===== src/rtl/mm_pkg.sv =====
// Shared definitions for the matrix-multiply feeder: default dimensions,
// operand width, FSM encoding and a configuration range check.
package mm_pkg;

  localparam int unsigned DIM_MAX = 8;
  localparam int unsigned DIM_W   = 4;
  localparam int unsigned ADDR_W  = 6;
  localparam int unsigned DATA_W  = 8;

  typedef enum logic [1:0] {
    StIdle  = 2'd0,
    StRun   = 2'd1,
    StDrain = 2'd2,
    StDone  = 2'd3
  } feeder_state_e;

  // A dimension is usable when it is non-zero and fits the array.
  function automatic logic dim_ok(int unsigned dim, int unsigned lim);
    return (dim != 0) && (dim <= lim);
  endfunction

endpackage


===== src/rtl/mac_feeder_addr_gen.sv =====
// i/j/k loop counters (k innermost) and operand address generation for a
// row-major A(M x K) * B(K x N) walk.
module mac_feeder_addr_gen #(
  parameter int unsigned DIM_W  = mm_pkg::DIM_W,
  parameter int unsigned ADDR_W = mm_pkg::ADDR_W
) (
  input  logic              clk_i,
  input  logic              rstn_i,
  input  logic              load,
  input  logic [DIM_W-1:0]  load_m,
  input  logic [DIM_W-1:0]  load_n,
  input  logic [DIM_W-1:0]  load_k,
  input  logic              advance,
  output logic [DIM_W-1:0]  row,
  output logic [DIM_W-1:0]  col,
  output logic              first_k,
  output logic              last_k,
  output logic              last_pair,
  output logic [ADDR_W-1:0] a_addr,
  output logic [ADDR_W-1:0] b_addr
);

  logic [DIM_W-1:0] m_q, n_q, kl_q;
  logic [DIM_W-1:0] i_q, j_q, k_q;
  logic [DIM_W-1:0] i_d, j_d, k_d;
  logic             last_i, last_j;

  assign last_i    = (i_q == m_q - DIM_W'(1));
  assign last_j    = (j_q == n_q - DIM_W'(1));
  assign last_k    = (k_q == kl_q - DIM_W'(1));
  assign first_k   = (k_q == '0);
  assign last_pair = last_i && last_j && last_k;

  always_comb begin
    i_d = i_q;
    j_d = j_q;
    k_d = k_q;
    if (load) begin
      i_d = '0;
      j_d = '0;
      k_d = '0;
    end else if (advance) begin
      if (!last_k) begin
        k_d = k_q + DIM_W'(1);
      end else begin
        k_d = '0;
        if (!last_j) begin
          j_d = j_q + DIM_W'(1);
        end else begin
          j_d = '0;
          i_d = last_i ? '0 : i_q + DIM_W'(1);
        end
      end
    end
  end

  always_ff @(posedge clk_i or negedge rstn_i) begin
    if (!rstn_i) begin
      m_q  <= '0;
      n_q  <= '0;
      kl_q <= '0;
      i_q  <= '0;
      j_q  <= '0;
      k_q  <= '0;
    end else begin
      if (load) begin
        m_q  <= load_m;
        n_q  <= load_n;
        kl_q <= load_k;
      end
      i_q <= i_d;
      j_q <= j_d;
      k_q <= k_d;
    end
  end

  // Products never exceed DIM_MAX*DIM_MAX, which the address width covers.
  assign a_addr = ADDR_W'(i_q) * ADDR_W'(kl_q) + ADDR_W'(k_q);
  assign b_addr = ADDR_W'(k_q) * ADDR_W'(n_q) + ADDR_W'(j_q);
  assign row    = i_q;
  assign col    = j_q;

endmodule


===== src/rtl/mac_feeder.sv =====
// Operand feeder for a single MAC: sequences A/B reads, aligns memory data
// with clear/valid markers and reports status. FEEDER_PERF_CNT_EN adds a
// run-cycle counter on perf_cycles_o.
module mac_feeder #(
  parameter int unsigned DIM_MAX   = mm_pkg::DIM_MAX,
  parameter int unsigned DIM_W     = mm_pkg::DIM_W,
  parameter int unsigned ADDR_W    = mm_pkg::ADDR_W,
  parameter int unsigned DRAIN_CYC = 3
) (
  input  logic                      clk_i,
  input  logic                      rstn_i,
  input  logic                      start_i,
  input  logic [DIM_W-1:0]          cfg_m_i,
  input  logic [DIM_W-1:0]          cfg_n_i,
  input  logic [DIM_W-1:0]          cfg_k_i,
  input  logic                      hold_i,
  output logic [ADDR_W-1:0]         a_addr_o,
  output logic [ADDR_W-1:0]         b_addr_o,
  output logic                      a_rd_o,
  output logic                      b_rd_o,
  input  logic [mm_pkg::DATA_W-1:0] a_rdata_i,
  input  logic [mm_pkg::DATA_W-1:0] b_rdata_i,
  output logic                      dsp_enable_o,
  output logic                      clear_o,
  output logic                      dsp_valid_o,
  output logic [mm_pkg::DATA_W-1:0] dsp_input_o,
  output logic [mm_pkg::DATA_W-1:0] dsp_weight_o,
  output logic [DIM_W-1:0]          out_row_o,
  output logic [DIM_W-1:0]          out_col_o,
  output logic                      busy_o,
  output logic                      done_o,
  output logic                      err_o,
  output logic [15:0]               perf_cycles_o
);

  import mm_pkg::*;

  localparam int unsigned DrW = (DRAIN_CYC > 1) ? $clog2(DRAIN_CYC) : 1;

  feeder_state_e    state_q, state_d;
  logic [DrW-1:0]   drain_q, drain_d;
  logic             cfg_ok, start_ok, issue;
  logic             err_q;
  logic             en_q, clr_q, vld_q;
  logic [DIM_W-1:0] row_q, col_q;
  logic [DIM_W-1:0] row, col;
  logic             first_k, last_k, last_pair;
  logic [ADDR_W-1:0] a_addr, b_addr;

  assign cfg_ok   = dim_ok(32'(cfg_m_i), DIM_MAX) && dim_ok(32'(cfg_n_i), DIM_MAX) &&
                    dim_ok(32'(cfg_k_i), DIM_MAX);
  assign start_ok = (state_q == StIdle) && start_i && cfg_ok;
  assign issue    = (state_q == StRun) && !hold_i;

  mac_feeder_addr_gen #(
    .DIM_W  (DIM_W),
    .ADDR_W (ADDR_W)
  ) u_addr_gen (
    .clk_i     (clk_i),
    .rstn_i    (rstn_i),
    .load      (start_ok),
    .load_m    (cfg_m_i),
    .load_n    (cfg_n_i),
    .load_k    (cfg_k_i),
    .advance   (issue),
    .row       (row),
    .col       (col),
    .first_k   (first_k),
    .last_k    (last_k),
    .last_pair (last_pair),
    .a_addr    (a_addr),
    .b_addr    (b_addr)
  );

  always_comb begin
    state_d = state_q;
    drain_d = drain_q;
    unique case (state_q)
      StIdle:  if (start_ok) state_d = StRun;
      StRun: begin
        if (issue && last_pair) begin
          state_d = StDrain;
          drain_d = '0;
        end
      end
      StDrain: begin
        if (drain_q == DrW'(DRAIN_CYC - 1)) state_d = StDone;
        else                                drain_d = drain_q + DrW'(1);
      end
      StDone:  state_d = StIdle;
      default: state_d = StIdle;
    endcase
  end

  always_ff @(posedge clk_i or negedge rstn_i) begin
    if (!rstn_i) begin
      state_q <= StIdle;
      drain_q <= '0;
      err_q   <= 1'b0;
      en_q    <= 1'b0;
      clr_q   <= 1'b0;
      vld_q   <= 1'b0;
      row_q   <= '0;
      col_q   <= '0;
    end else begin
      state_q <= state_d;
      drain_q <= drain_d;
      err_q   <= (state_q == StIdle) && start_i && !cfg_ok;
      // Markers line up with the one-cycle memory read latency.
      en_q    <= issue;
      clr_q   <= issue && first_k;
      vld_q   <= issue && last_k;
      row_q   <= (issue && last_k) ? row : '0;
      col_q   <= (issue && last_k) ? col : '0;
    end
  end

  assign a_rd_o       = issue;
  assign b_rd_o       = issue;
  assign a_addr_o     = issue ? a_addr : '0;
  assign b_addr_o     = issue ? b_addr : '0;
  assign dsp_enable_o = en_q;
  assign clear_o      = clr_q;
  assign dsp_valid_o  = vld_q;
  assign dsp_input_o  = en_q ? a_rdata_i : '0;
  assign dsp_weight_o = en_q ? b_rdata_i : '0;
  assign out_row_o    = row_q;
  assign out_col_o    = col_q;
  assign busy_o       = (state_q == StRun) || (state_q == StDrain);
  assign done_o       = (state_q == StDone) || err_q;
  assign err_o        = err_q;

`ifdef FEEDER_PERF_CNT_EN
  logic [15:0] perf_q;

  always_ff @(posedge clk_i or negedge rstn_i) begin
    if (!rstn_i) begin
      perf_q <= '0;
    end else if (start_ok) begin
      perf_q <= '0;
    end else if (busy_o && (perf_q != 16'hFFFF)) begin
      perf_q <= perf_q + 16'd1;
    end
  end

  assign perf_cycles_o = perf_q;
`else
  assign perf_cycles_o = '0;
`endif

endmodule


===== config.mk =====
export PLATFORM = ihp-sg13g2
export DESIGN_NAME = mac_feeder
export DESIGN_NICKNAME = d
export VERILOG_FILES = /design/src/rtl/mm_pkg.sv /design/src/rtl/mac_feeder_addr_gen.sv /design/src/rtl/mac_feeder.sv
export SDC_FILE = /design/constraint.sdc
export NUM_CORES = 1
export LEC_CHECK = 0
export ABC_AREA = 1
export BUFFER_PORTS_ARGS = -buffer_cell sg13g2_buf_2
export CORE_UTILIZATION = 30
export DETAILED_ROUTE_END_ITERATION = 12
export SETUP_SLACK_MARGIN = 0.4
export SLEW_MARGIN = 5
export SYNTH_ARGS = -nofsm -noshare
export SYNTH_HDL_FRONTEND = slang
export SYNTH_SLANG_ARGS = --single-unit

===== constraint.sdc =====
create_clock -name clk_i -period 3.87 [get_ports clk_i]
set_input_delay 0.774 -clock clk_i [delete_from_list [all_inputs] [get_ports clk_i]]
set_output_delay 0.774 -clock clk_i [all_outputs]
set_load 0.02 [all_outputs]

==> results.rst, run 1 <==
.. list-table::
   :header-rows: 1

   * - Metric
     - Value
   * - DRC violations left
     - 0
   * - Final count of negative-setup-slack endpoints
     - 0
   * - Initial core utilization
     - 30.7%
   * - # nets final
     - 581
   * - Area of the core region
     - 0.0198 mm^2
   * - Filler Cells Inserted
     - 1,344
   * - Worst slew pin tran
     - 0.331 ns
   * - Number of global-route vias before repair
     - 2,964
   * - Cell type of the slowest stage on the worst timing path
     - dfrbpq_1
   * - Number of tap instances
     - 0
   * - Kind of launch point of the worst setup path
     - flip-flop
   * - Total global routing overflow
     - 0
   * - CTS Sinks
     - 40
   * - Mapped Cells
     - 473
   * - Clock tree from TritonCTS
     - built
   * - Worst relative slew slack
     - 86.8%
   * - Maximum number of pins on one net before global-route repair
     - 9
   * - Port buffer count
     - 75
   * - Arrival time at the worst endpoint
     - 1.82 ns
   * - Mean Syn Cell Area
     - 12.8 um^2
   * - Number of diodes added for antenna fixing
     - 0
   * - X dimension of the die
     - 177 um
   * - Power Density
     - 402 mW/mm^2
   * - Maxcap violations
     - 0
   * - Share of the yosys chip area belonging to registers
     - 32.3%
   * - Routed Wire Length
     - 11.6 mm
   * - Largest stage delay on the critical path
     - 0.28 ns
   * - First-pass DRT Iterations
     - 4
   * - Top FF cell, synth
     - dfrbpq_1
   * - Maximum clock frequency
     - 0.386 GHz
   * - Fraction of the cycle the final worst path needs
     - 66.9%
   * - Initial antenna violation count
     - 0
   * - Area delta synth->final
     - 9.02%
   * - Die height
     - 177 um
   * - Clock-pin slew of the registers on the worst-case setup and hold paths
     - 0.03 ns
   * - Routed Metal3 length
     - 5.23 mm
   * - Number of buffers added for setup after CTS
     - 0
   * - Routed via count
     - 2,899
   * - Cell types occupying the most area after synthesis
     - dfrbpq_1 (32%), nand2_1 (9.2%), xnor2_1 (7.6%)
   * - Register bit count reported by yosys
     - 40
   * - Worst path required time
     - 3.10 ns
   * - Number of nets with antenna violations after routing
     - 0
   * - Proportion of netlist area held by the largest area contributor
     - 32.3%
   * - Number of pins exceeding their max-slew limit in the final report
     - 0
   * - Clock Latency Late Sink
     - 0.17 ns
   * - Top Family by Delay on Critical Path
     - simple AND/OR/NAND/NOR gates
   * - I/O pins
     - 92
   * - Non-filler instance count after layout
     - 547
   * - Wire length on Metal4
     - 209 um
   * - Unrepaired setup endpoints after global routing
     - false
   * - Result of the run
     - finished, final reports clean
   * - CP most frequent cell
     - nand2_1
   * - Global-route wire length before repair
     - 18.5 mm
   * - Final hold violation count
     - 0
   * - TritonCTS Buffers
     - 9
   * - Final Hold Slack
     - 0.329 ns
   * - Maximum number of buffers from clock root to sink
     - 2
   * - Count of cells resized by post-cts repair
     - 0
   * - Critical path start-end classification
     - flip-flop to output pin
   * - Hold-fix buffers at CTS
     - 0
   * - Overall fraction of global-route tracks in use
     - 5.05%
   * - Crit. End Element
     - output pin
   * - Most frequent cell after synthesis
     - nand2_1
   * - CTS HTree Levels
     - 3
   * - Largest fanout on the critical path
     - 8
   * - Minimum period implied by the final worst setup slack
     - 2.59 ns
   * - Row count
     - 37
   * - Root Driver
     - buf_8
   * - Final weighted congestion in routability-driven placement
     - 0.500
   * - Cell area after synthesis
     - 0.00607 mm^2
   * - Worst supply voltage drop on vdd
     - 0.00337 V
   * - Top cells by count, synth
     - nand2_1 (77), inv_1 (62), nor2_1 (44)
   * - Skew final
     - 0.00231 ns
   * - Die Footprint
     - 0.0314 mm^2
   * - Post-DR vias/cell
     - 5.30
   * - Hold/Removal Path Class
     - flip-flop to flip-flop
   * - First-iteration detailed-routing DRC count
     - 131
   * - WL Metal2
     - 6.17 mm
   * - DPL Wire Length
     - 9.88 mm
   * - Fraction of layout instances using a drive strength above 1
     - 21.9%
   * - Total placed cells including tap cells
     - 538
   * - Synth area leader
     - dfrbpq_1
   * - Leak
     - 849 nW
   * - Unique cell type count in the Yosys netlist
     - 32
   * - Buffers plus inverters on the worst setup path
     - 2
   * - Number of max-fanout violations in the final report
     - 0
   * - Routed WL per cell
     - 21.2 um
   * - Sum Neg Setup Slack
     - 0 ns
   * - YS warnings
     - 1
   * - Critical Path, Cell by Cell
     - nand2_1 -> xnor2_1 -> xnor2_1 -> nand2_1 -> nor2b_1 -> xnor2_1 -> nand2_1 -> a21oi_1 -> inv_1 -> a21oi_2 -> nand2_2 -> nand3_1 -> nand2_1 -> nor2b_1 -> buf_2
## worst reg2reg max path, stage delays in order, from the launching register on
cell	delay (ns)
dfrbpq_1	0.19
inv_1	0.05
nor2_1	0.10
inv_1	0.07
nor2_1	0.27
inv_1	0.29
nor2_2	0.17
inv_4	0.05
nand2_2	0.04
inv_2	0.07
nor2_2	0.10
inv_2	0.07
nor2b_1	0.09
nand4_1	0.11
o21ai_1	0.07
## cells in the final DEF (no fill, tap or decap), drive strengths merged, types with 3 or more instances in the layout
cell,n
and2,6
nor2b,8
tielo,16
nand2b,15
o21ai,18
nand3b,3
nand3,21
xnor2,32
a21oi,28
mux2,9
nand2,97
nor2,50
nor3,17
buf,96
inv,68
dfrbpq,40
xor2,14
## path summary, 6_finish.rpt
path | startpoint | to | slack, ns | cells after the start
min in group asynchronous | rstn_i | state_q[1] | 0.85 | 1
max | u_addr_gen.row[0] | a_addr_o[5] | 1.28 | 15
min | u_addr_gen.m_q[3] | u_addr_gen.m_q[3] | 0.33 | 1
max reg2reg | state_q[0] | u_addr_gen.row[3] | 2.00 | 14
max in group asynchronous | rstn_i | u_addr_gen.n_q[3] | 2.50 | 3
min reg2reg | u_addr_gen.m_q[3] | u_addr_gen.m_q[3] | 0.33 | 1
## metal layers
metal	up-vias	share of wire (%)	track usage, %
Metal4	0	1.8	0.101
Metal1	1613	-	-
Metal3	33	45	8.10
Metal2	1253	53	12.4
Metal5	-	0	0
## registers in the layout, summed over array words and instances (netlist names), 4 cells and up
register and flops:
out_col_o 4, u_addr_gen.col 4, u_addr_gen.m_q 4, u_addr_gen.row 4, out_row_o 4, u_addr_gen.kl_q 4
u_addr_gen.k_q 4, u_addr_gen.n_q 4
## metrics by stage
| stage | instance area [um^2] | worst slack, ns | power, mW | util, % |
|---|---|---|---|---|
| after floorplan | 6180 | 1.68 | 2.25 | - |
| after global placement | 6410 | 1.33 | 2.35 | 32.4 |
| after detailed placement | 6410 | 1.32 | 2.40 | 32.4 |
| after CTS | 6620 | 1.25 | 2.68 | 33.4 |
| after global routing | 6620 | 1.04 | 2.89 | 33.4 |
| final | 6620 | 1.28 | 2.66 | 33.4 |
## report_power, final
part           switching [mW]  internal (mW)
Sequential              0.137          0.753
Clock                   0.101          0.170
Combinational           0.851          0.645
## cell families (layout without fill, tap and decap cells)
kind of cell	count (synthesis)	in the layout	synth area share [%]
flops	40	40	32.3
compound gates	50	50	7.83
simple gates	222	222	30.8
mux	9	9	2.72
xor+xnor	46	46	11.0
other cells	1	16	0.120
buf+inv	105	164	15.3
## layout make-up
class / instances / area (um^2) / area share (%)
Clock buffer: 9 / 212 / 3.21
Inverter: 68 / 388 / 5.86
Multi-Input combinational cell: 327 / 3180 / 48.0
Sequential cell: 40 / 1960 / 29.6
Tie cell: 16 / 116 / 1.75
Timing Repair Buffer: 87 / 767 / 11.6
Power figures use the tool's default switching activity.
==> run 2, diff against run 1 <==
- clock period: 3.87 -> 2.3 ns (I/O delays scaled with it)
==> run 2 against run 1 <==
Net effect:
- combinational power rose by 120%
- wire length is 15% higher
- clock skew hardly changed
- first-iteration DRC count grew 44%
- register-to-register slack lost 1.8 ns
- clock power up 71%
- clock-buffer cell count is the same
- global-route usage up 0.51 points
- utilization is 4.4 points higher
- critical path type unchanged
- largest power group unchanged
==> results.rst, run 2 (synthesized netlist as in run 1, its figures left out) <==
.. list-table::
   :header-rows: 1

   * - Metric
     - Value
   * - First-iteration detailed-routing DRC count
     - 188
   * - Critical Path, Cell by Cell
     - nand2_2 -> xnor2_1 -> xnor2_1 -> nand2b_2 -> nand3_1 -> nand2_1 -> nand2_2 -> nand2_1 -> nand2_2 -> nand3_1 -> nand2_2 -> nand3_1 -> nand3_1 -> nand2_2 -> nor2_2 -> buf_8
   * - Setup slack after placement
     - 0.193 ns
   * - Area of the core region
     - 0.0198 mm^2
   * - Critical path start-end classification
     - flip-flop to output pin
   * - Post-DR vias/cell
     - 5.13
   * - Die Footprint
     - 0.0314 mm^2
   * - Leak
     - 804 nW
   * - Result of the run
     - finished, final reports clean
   * - Number of tap instances
     - 0
   * - Buffers plus inverters on the worst setup path
     - 1
   * - Overall fraction of global-route tracks in use
     - 5.55%
   * - Port buffer count
     - 75
   * - Maximum number of pins on one net before global-route repair
     - 9
   * - X dimension of the die
     - 177 um
   * - Routed Wire Length
     - 13.4 mm
   * - Power Density
     - 702 mW/mm^2
   * - I/O pins
     - 92
   * - # nets final
     - 664
   * - Arrival time at the worst endpoint
     - 1.77 ns
   * - Root Driver
     - buf_8
   * - Maxcap violations
     - 0
   * - Die height
     - 177 um
   * - Most common cell after layout, fill and taps aside
     - buf_1
   * - Total global routing overflow
     - 0
   * - Routed via count
     - 3,235
   * - Unrepaired setup endpoints after global routing
     - true
   * - CTS Sinks
     - 40
   * - DRC violations left
     - 0
   * - First-pass DRT Iterations
     - 4
   * - Commonest non-fill, non-tap cells in the layout
     - buf_1 (85), buf_2 (79), inv_1 (61)
   * - Initial antenna violation count
     - 0
   * - Number of pins exceeding their max-slew limit in the final report
     - 0
   * - Clock-pin slew of the registers on the worst-case setup and hold paths
     - 0.03 ns
   * - Skew final
     - 0.00244 ns
   * - Maximum number of buffers from clock root to sink
     - 2
   * - Worst path required time
     - 1.84 ns
   * - Initial core utilization
     - 30.7%
   * - Hold-fix buffers at CTS
     - 0
   * - Final count of negative-setup-slack endpoints
     - 0
   * - Minimum period implied by the final worst setup slack
     - 2.23 ns
   * - Filler Cells Inserted
     - 1,307
   * - Slack of the critical path
     - 0.0713 ns
   * - Power consumption
     - 5.25 mW
   * - Largest fanout on the critical path
     - 3
   * - Non-filler instance count after layout
     - 630
   * - Kind of launch point of the worst setup path
     - flip-flop
   * - Number of max-fanout violations in the final report
     - 0
   * - Hold/Removal Path Class
     - flip-flop to flip-flop
   * - Row count
     - 37
   * - Number of nets with antenna violations after routing
     - 0
   * - Worst supply voltage drop on vdd
     - 0.0142 V
   * - Number of global-route vias before repair
     - 3,192
   * - Worst slew pin tran
     - 0.235 ns
   * - Largest stage delay on the critical path
     - 0.20 ns
   * - Maximum clock frequency
     - 0.449 GHz
   * - Number of diodes added for antenna fixing
     - 0
   * - Worst relative slew slack
     - 90.6%
   * - Final hold violation count
     - 0
   * - Area delta synth->final
     - 23.3%
   * - Sum Neg Setup Slack
     - 0 ns
   * - CP most frequent cell
     - nand2_2
   * - CTS HTree Levels
     - 3
   * - Global-route wire length before repair
     - 20.2 mm
   * - DPL Wire Length
     - 10.1 mm
   * - Utilization after layout
     - 37.8%
   * - Cell type of the slowest stage on the worst timing path
     - dfrbpq_2
   * - Crit. End Element
     - output pin
   * - Fraction of layout instances using a drive strength above 1
     - 27.9%
   * - Routed WL per cell
     - 21.3 um
   * - Final weighted congestion in routability-driven placement
     - 0.497
   * - Clock Latency Late Sink
     - 0.17 ns
   * - Top Family by Delay on Critical Path
     - simple AND/OR/NAND/NOR gates
   * - TritonCTS Buffers
     - 9
   * - Total placed cells including tap cells
     - 543
   * - Fraction of the cycle the final worst path needs
     - 96.9%
   * - Clock tree from TritonCTS
     - built
## run 2: changes by cell type in the layout (fill, tap and decap cells not counted), moves of 5 or more
cell,delta
nand2_2,+17
dfrbpq_1,-12
buf_1,+73
buf_8,+5
nor3_2,+5
nor3_1,-5
nand2_1,-17
dfrbpq_2,+12
## run 2: cell type report
type	instances	area [um^2]	share of cell area, %
clock buffers	9	212	2.83
multi-input cells	327	3320	44.4
inverters	68	390	5.21
tie cells	16	116	1.55
repair buffers	170	1470	19.6
flip-flops and latches	40	1980	26.5
## run 2: path summary, 6_finish.rpt
path | slack, ns | cells after the start | start | end
min reg2reg | 0.32 | 2 | drain_q[1] | drain_q[1]
max in group asynchronous | 1.32 | 4 | rstn_i | u_addr_gen.n_q[3]
min in group asynchronous | 0.48 | 1 | rstn_i | out_row_o[3]
max | 0.07 | 16 | u_addr_gen.n_q[2] | b_addr_o[5]
max reg2reg | 0.19 | 23 | u_addr_gen.n_q[2] | drain_q[0]
min | 0.32 | 2 | drain_q[1] | drain_q[1]
## run 2: repair_timing
| action | in CTS | in global routing |
|---|---|---|
| setup endpoints to repair | 8 | 23 |
| pin swaps | 23 | 24 |
| setup buffers | 57 | 21 |
| resized for setup | 32 | 25 |
| endpoints found under the hold margin | 0 | 0 |
| gates cloned | 0 | 0 |
## run 2: power breakdown
group / internal [mW] / switching (mW)
clock network: 0.287 / 0.176
registers: 1.29 / 0.195
logic: 1.51 / 1.80
## run 2: metrics by stage
step | hold slack [ns] | area [um^2]
after CTS | 0.324 | 7190
after global routing | 0.337 | 7490
after detailed placement | 0.321 | 6450
after floorplan | 0.288 | 6180
after global placement | 0.299 | 6450
final | 0.317 | 7490
## run 2: tightest hold or removal path: stages (launching register included)
cell      delay, ns
dfrbpq_1       0.19
nand3_1        0.05
nand2b_1       0.05
## run 2: metal layers
metal   track usage (%)  wire [um]  up-vias
Metal5                0          0        -
Metal4                0        391        0
Metal3             8.47       5570       71
Metal2             14.4       7440     1386
Metal1                -          -     1778
==> run 3, diff against run 2 <==
- ABC_AREA: 1 -> not set
==> run 3 against run 2 <==
Net effect:
- register-to-register slack improved by 0.40 ns
- area after synthesis increased by 8.7%
- critical path type unchanged
- design area increased by 4.2%
- global-route usage increased by 0.37 points
- critical path depth decreased by 1
- largest power group unchanged
- die area increased by 6.9%
- via count increased by 11%
- sequential power about the same
- synthesized cell count increased by 4.9%
- combinational power decreased by 15%
==> results.rst, run 3 <==
.. list-table::
   :header-rows: 1

   * - Metric
     - Value
   * - Result of the run
     - finished, final reports clean
   * - Kind of launch point of the worst setup path
     - flip-flop
   * - Proportion of power drawn by flip-flops and latches
     - 31.2%
   * - Most common cell after layout, fill and taps aside
     - buf_2
   * - Cell internal pwr
     - 2.81 mW
   * - CTS HTree Levels
     - 3
   * - Filler Cells Inserted
     - 1,405
   * - Most frequent cell after synthesis
     - o21ai_1
   * - Maximum number of pins on one net before global-route repair
     - 9
   * - Fraction of layout instances using a drive strength above 1
     - 24.2%
   * - Leak
     - 874 nW
   * - TritonCTS Buffers
     - 9
   * - Unique cell type count in the Yosys netlist
     - 34
   * - Net Sw Frac
     - 40.9%
   * - Number of max-fanout violations in the final report
     - 0
   * - Total placed cells including tap cells
     - 590
   * - Maximum number of buffers from clock root to sink
     - 2
   * - Dpl cell area
     - 0.00717 mm^2
   * - Worst supply voltage drop on vdd
     - 0.00664 V
   * - Hold-fix buffers at CTS
     - 0
   * - Skew final
     - 0.00397 ns
   * - Clock-pin slew of the registers on the worst-case setup and hold paths
     - 0.03 ns
   * - Area of the core region
     - 0.0212 mm^2
   * - Total global routing overflow
     - 0
   * - First-pass DRT Iterations
     - 4
   * - Synth area leader
     - dfrbpq_1
   * - Final Hold Slack
     - 0.327 ns
   * - Final count of negative-setup-slack endpoints
     - 0
   * - Worst relative slew slack
     - 90.0%
   * - Port buffer count
     - 75
   * - Maxcap violations
     - 0
   * - Worst slew pin tran
     - 0.251 ns
   * - Mapped Cells
     - 496
   * - Worst path required time
     - 1.84 ns
   * - Power consumption
     - 4.75 mW
   * - Area delta synth->final
     - 18.2%
   * - Routed via count
     - 3,595
   * - Post-route cell area
     - 0.00780 mm^2
   * - Share of the yosys chip area belonging to registers
     - 29.7%
   * - Clock tree from TritonCTS
     - built
   * - Initial core utilization
     - 31.1%
   * - Number of pins exceeding their max-slew limit in the final report
     - 0
   * - Hold/Removal Path Class
     - flip-flop to flip-flop
   * - CTS Sinks
     - 40
   * - Crit. End Element
     - output pin
   * - I/O pins
     - 92
   * - DRC violations left
     - 0
   * - YS warnings
     - 1
   * - Minimum period implied by the final worst setup slack
     - 2.18 ns
   * - Cell area after synthesis
     - 0.00660 mm^2
   * - Row count
     - 38
   * - Post-DR vias/cell
     - 5.73
   * - Number of diodes added for antenna fixing
     - 0
   * - Mean Syn Cell Area
     - 13.3 um^2
   * - # nets final
     - 661
   * - Top FF cell, synth
     - dfrbpq_1
   * - Commonest non-fill, non-tap cells in the layout
     - buf_2 (92), buf_1 (66), o21ai_1 (49)
   * - Unrepaired setup endpoints after global routing
     - true
   * - Critical path start-end classification
     - flip-flop to output pin
   * - Die Footprint
     - 0.0336 mm^2
   * - Number of global-route vias before repair
     - 3,709
   * - Clock Latency Late Sink
     - 0.17 ns
   * - Arrival time at the worst endpoint
     - 1.72 ns
   * - Non-filler instance count after layout
     - 627
   * - Final weighted congestion in routability-driven placement
     - 0.532
   * - Switching power total
     - 1.94 mW
   * - Number of nets with antenna violations after routing
     - 0
   * - Largest fanout on the critical path
     - 7
   * - Register bit count reported by yosys
     - 40
   * - Die height
     - 183 um
   * - Number of tap instances
     - 0
   * - First-iteration detailed-routing DRC count
     - 221
   * - Overall fraction of global-route tracks in use
     - 5.92%
   * - DPL Wire Length
     - 11.9 mm
   * - Root Driver
     - buf_8
   * - Final hold violation count
     - 0
   * - Fraction of the cycle the final worst path needs
     - 94.9%
   * - Portion of total power attributed to combinational logic
     - 58.9%
   * - Global-route wire length before repair
     - 23.6 mm
   * - Proportion of netlist area held by the largest area contributor
     - 29.7%
   * - Initial antenna violation count
     - 0
   * - Routed WL per cell
     - 23.6 um
   * - Cell types occupying the most area after synthesis
     - dfrbpq_1 (30%), xnor2_1 (6.8%), o21ai_1 (6.7%)
   * - Power Density
     - 609 mW/mm^2
   * - Sum Neg Setup Slack
     - 0 ns
   * - X dimension of the die
     - 183 um
   * - Routed Wire Length
     - 14.8 mm
   * - Share of total power in the clock network
     - 10.0%
   * - Top cells by count, synth
     - o21ai_1 (49), nor2_1 (43), dfrbpq_1 (40)
   * - Maximum clock frequency
     - 0.458 GHz
run 3: changes by cell type after synthesis, sizes merged, moves of 9 or more:
| cell | previous run | this run |
|---|---|---|
| o21ai | 18 | 49 |
| nand2 | 97 | 42 |
| a21oi | 28 | 38 |
| a21o | 2 | 11 |
| and2 | 6 | 39 |
| inv | 68 | 18 |
| buf | 37 | 58 |
run 3: cells by family (layout without fill, tap and decap cells):
kind of cell              after synthesis  in the layout  share of synthesized area [%]
xor gates and xnor gates               48             48                           10.6
muxes                                   9              9                           2.47
buffers and inverters                  76            192                           12.0
DFF                                    40             40                           29.7
and+or+nand+nor                       210            210                           28.2
other                                   1             16                          0.110
AOI/OAI and AO/OA                     112            112                           17.0
run 3: per-layer routing:
metal / up-vias / part of all wire (%) / track usage (%) / routed length (um)
Metal1: 1927 / - / - / -
Metal4: 0 / 1.6 / 0 / 237
Metal2: 1615 / 51 / 14.2 / 7630
Metal5: - / 0 / 0 / 0
Metal3: 53 / 47 / 9.89 / 6950
run 3: power by group through the flow:
stage	clock network (mW)	logic [mW]	registers, mW
2_1_floorplan	0	2.10	1.37
3_3_place_gp	0	2.42	1.45
3_5_place_dp	0	2.46	1.46
4_1_cts	0.476	2.62	1.46
5_1_grt	0.504	3.10	1.51
6_report	0.473	2.80	1.48
run 3: cell type report:
class,count,area (um^2),area share (%)
repair buffers,165,1460,18.7
clock buffers,9,212,2.72
flip-flops and latches,40,1980,25.4
multi-input cells,379,3930,50.3
tie cells,16,116,1.49
inverters,18,107,1.37
run 3: repair_timing:
action,CTS,global route
pin swaps,21,28
setup buffers,16,12
gates resized for setup,23,33
setup endpoints to repair,7,19
endpoints found under the hold margin,0,0
run 3: path summary, 6_finish.rpt:
kind / start / to / slack, ns / depth (start not counted)
min: u_addr_gen.col[2] / out_col_o[2] / 0.33 / 1
min reg2reg: u_addr_gen.col[2] / out_col_o[2] / 0.33 / 1
min in group asynchronous: rstn_i / u_addr_gen.col[3] / 0.49 / 1
max in group asynchronous: rstn_i / u_addr_gen.row[3] / 1.25 / 3
max reg2reg: u_addr_gen.k_q[3] / u_addr_gen.row[3] / 0.59 / 9
max: u_addr_gen.k_q[0] / a_addr_o[5] / 0.12 / 15
run 3: worst max-delay path, cell delays in order, from the launching register on:
cell and delay [ns]:
dfrbpq_2 0.22, buf_1 0.09, buf_1 0.08, inv_2 0.05
nor3_1 0.04, a221oi_1 0.14, buf_2 0.12, buf_1 0.07
buf_2 0.08, nor2_1 0.04, o21ai_1 0.04, o21ai_1 0.10
o21ai_1 0.16, and3_1 0.16, nor3_2 0.03, buf_2 0.10
run 3: metrics by stage:
stage                     setup WS, ns  util [%]
after floorplan                  0.405         -
final                            0.117      36.7
after global routing           -0.0136      36.7
after global placement           0.211      33.7
after CTS                       0.0941      35.7
after detailed placement         0.167      33.7
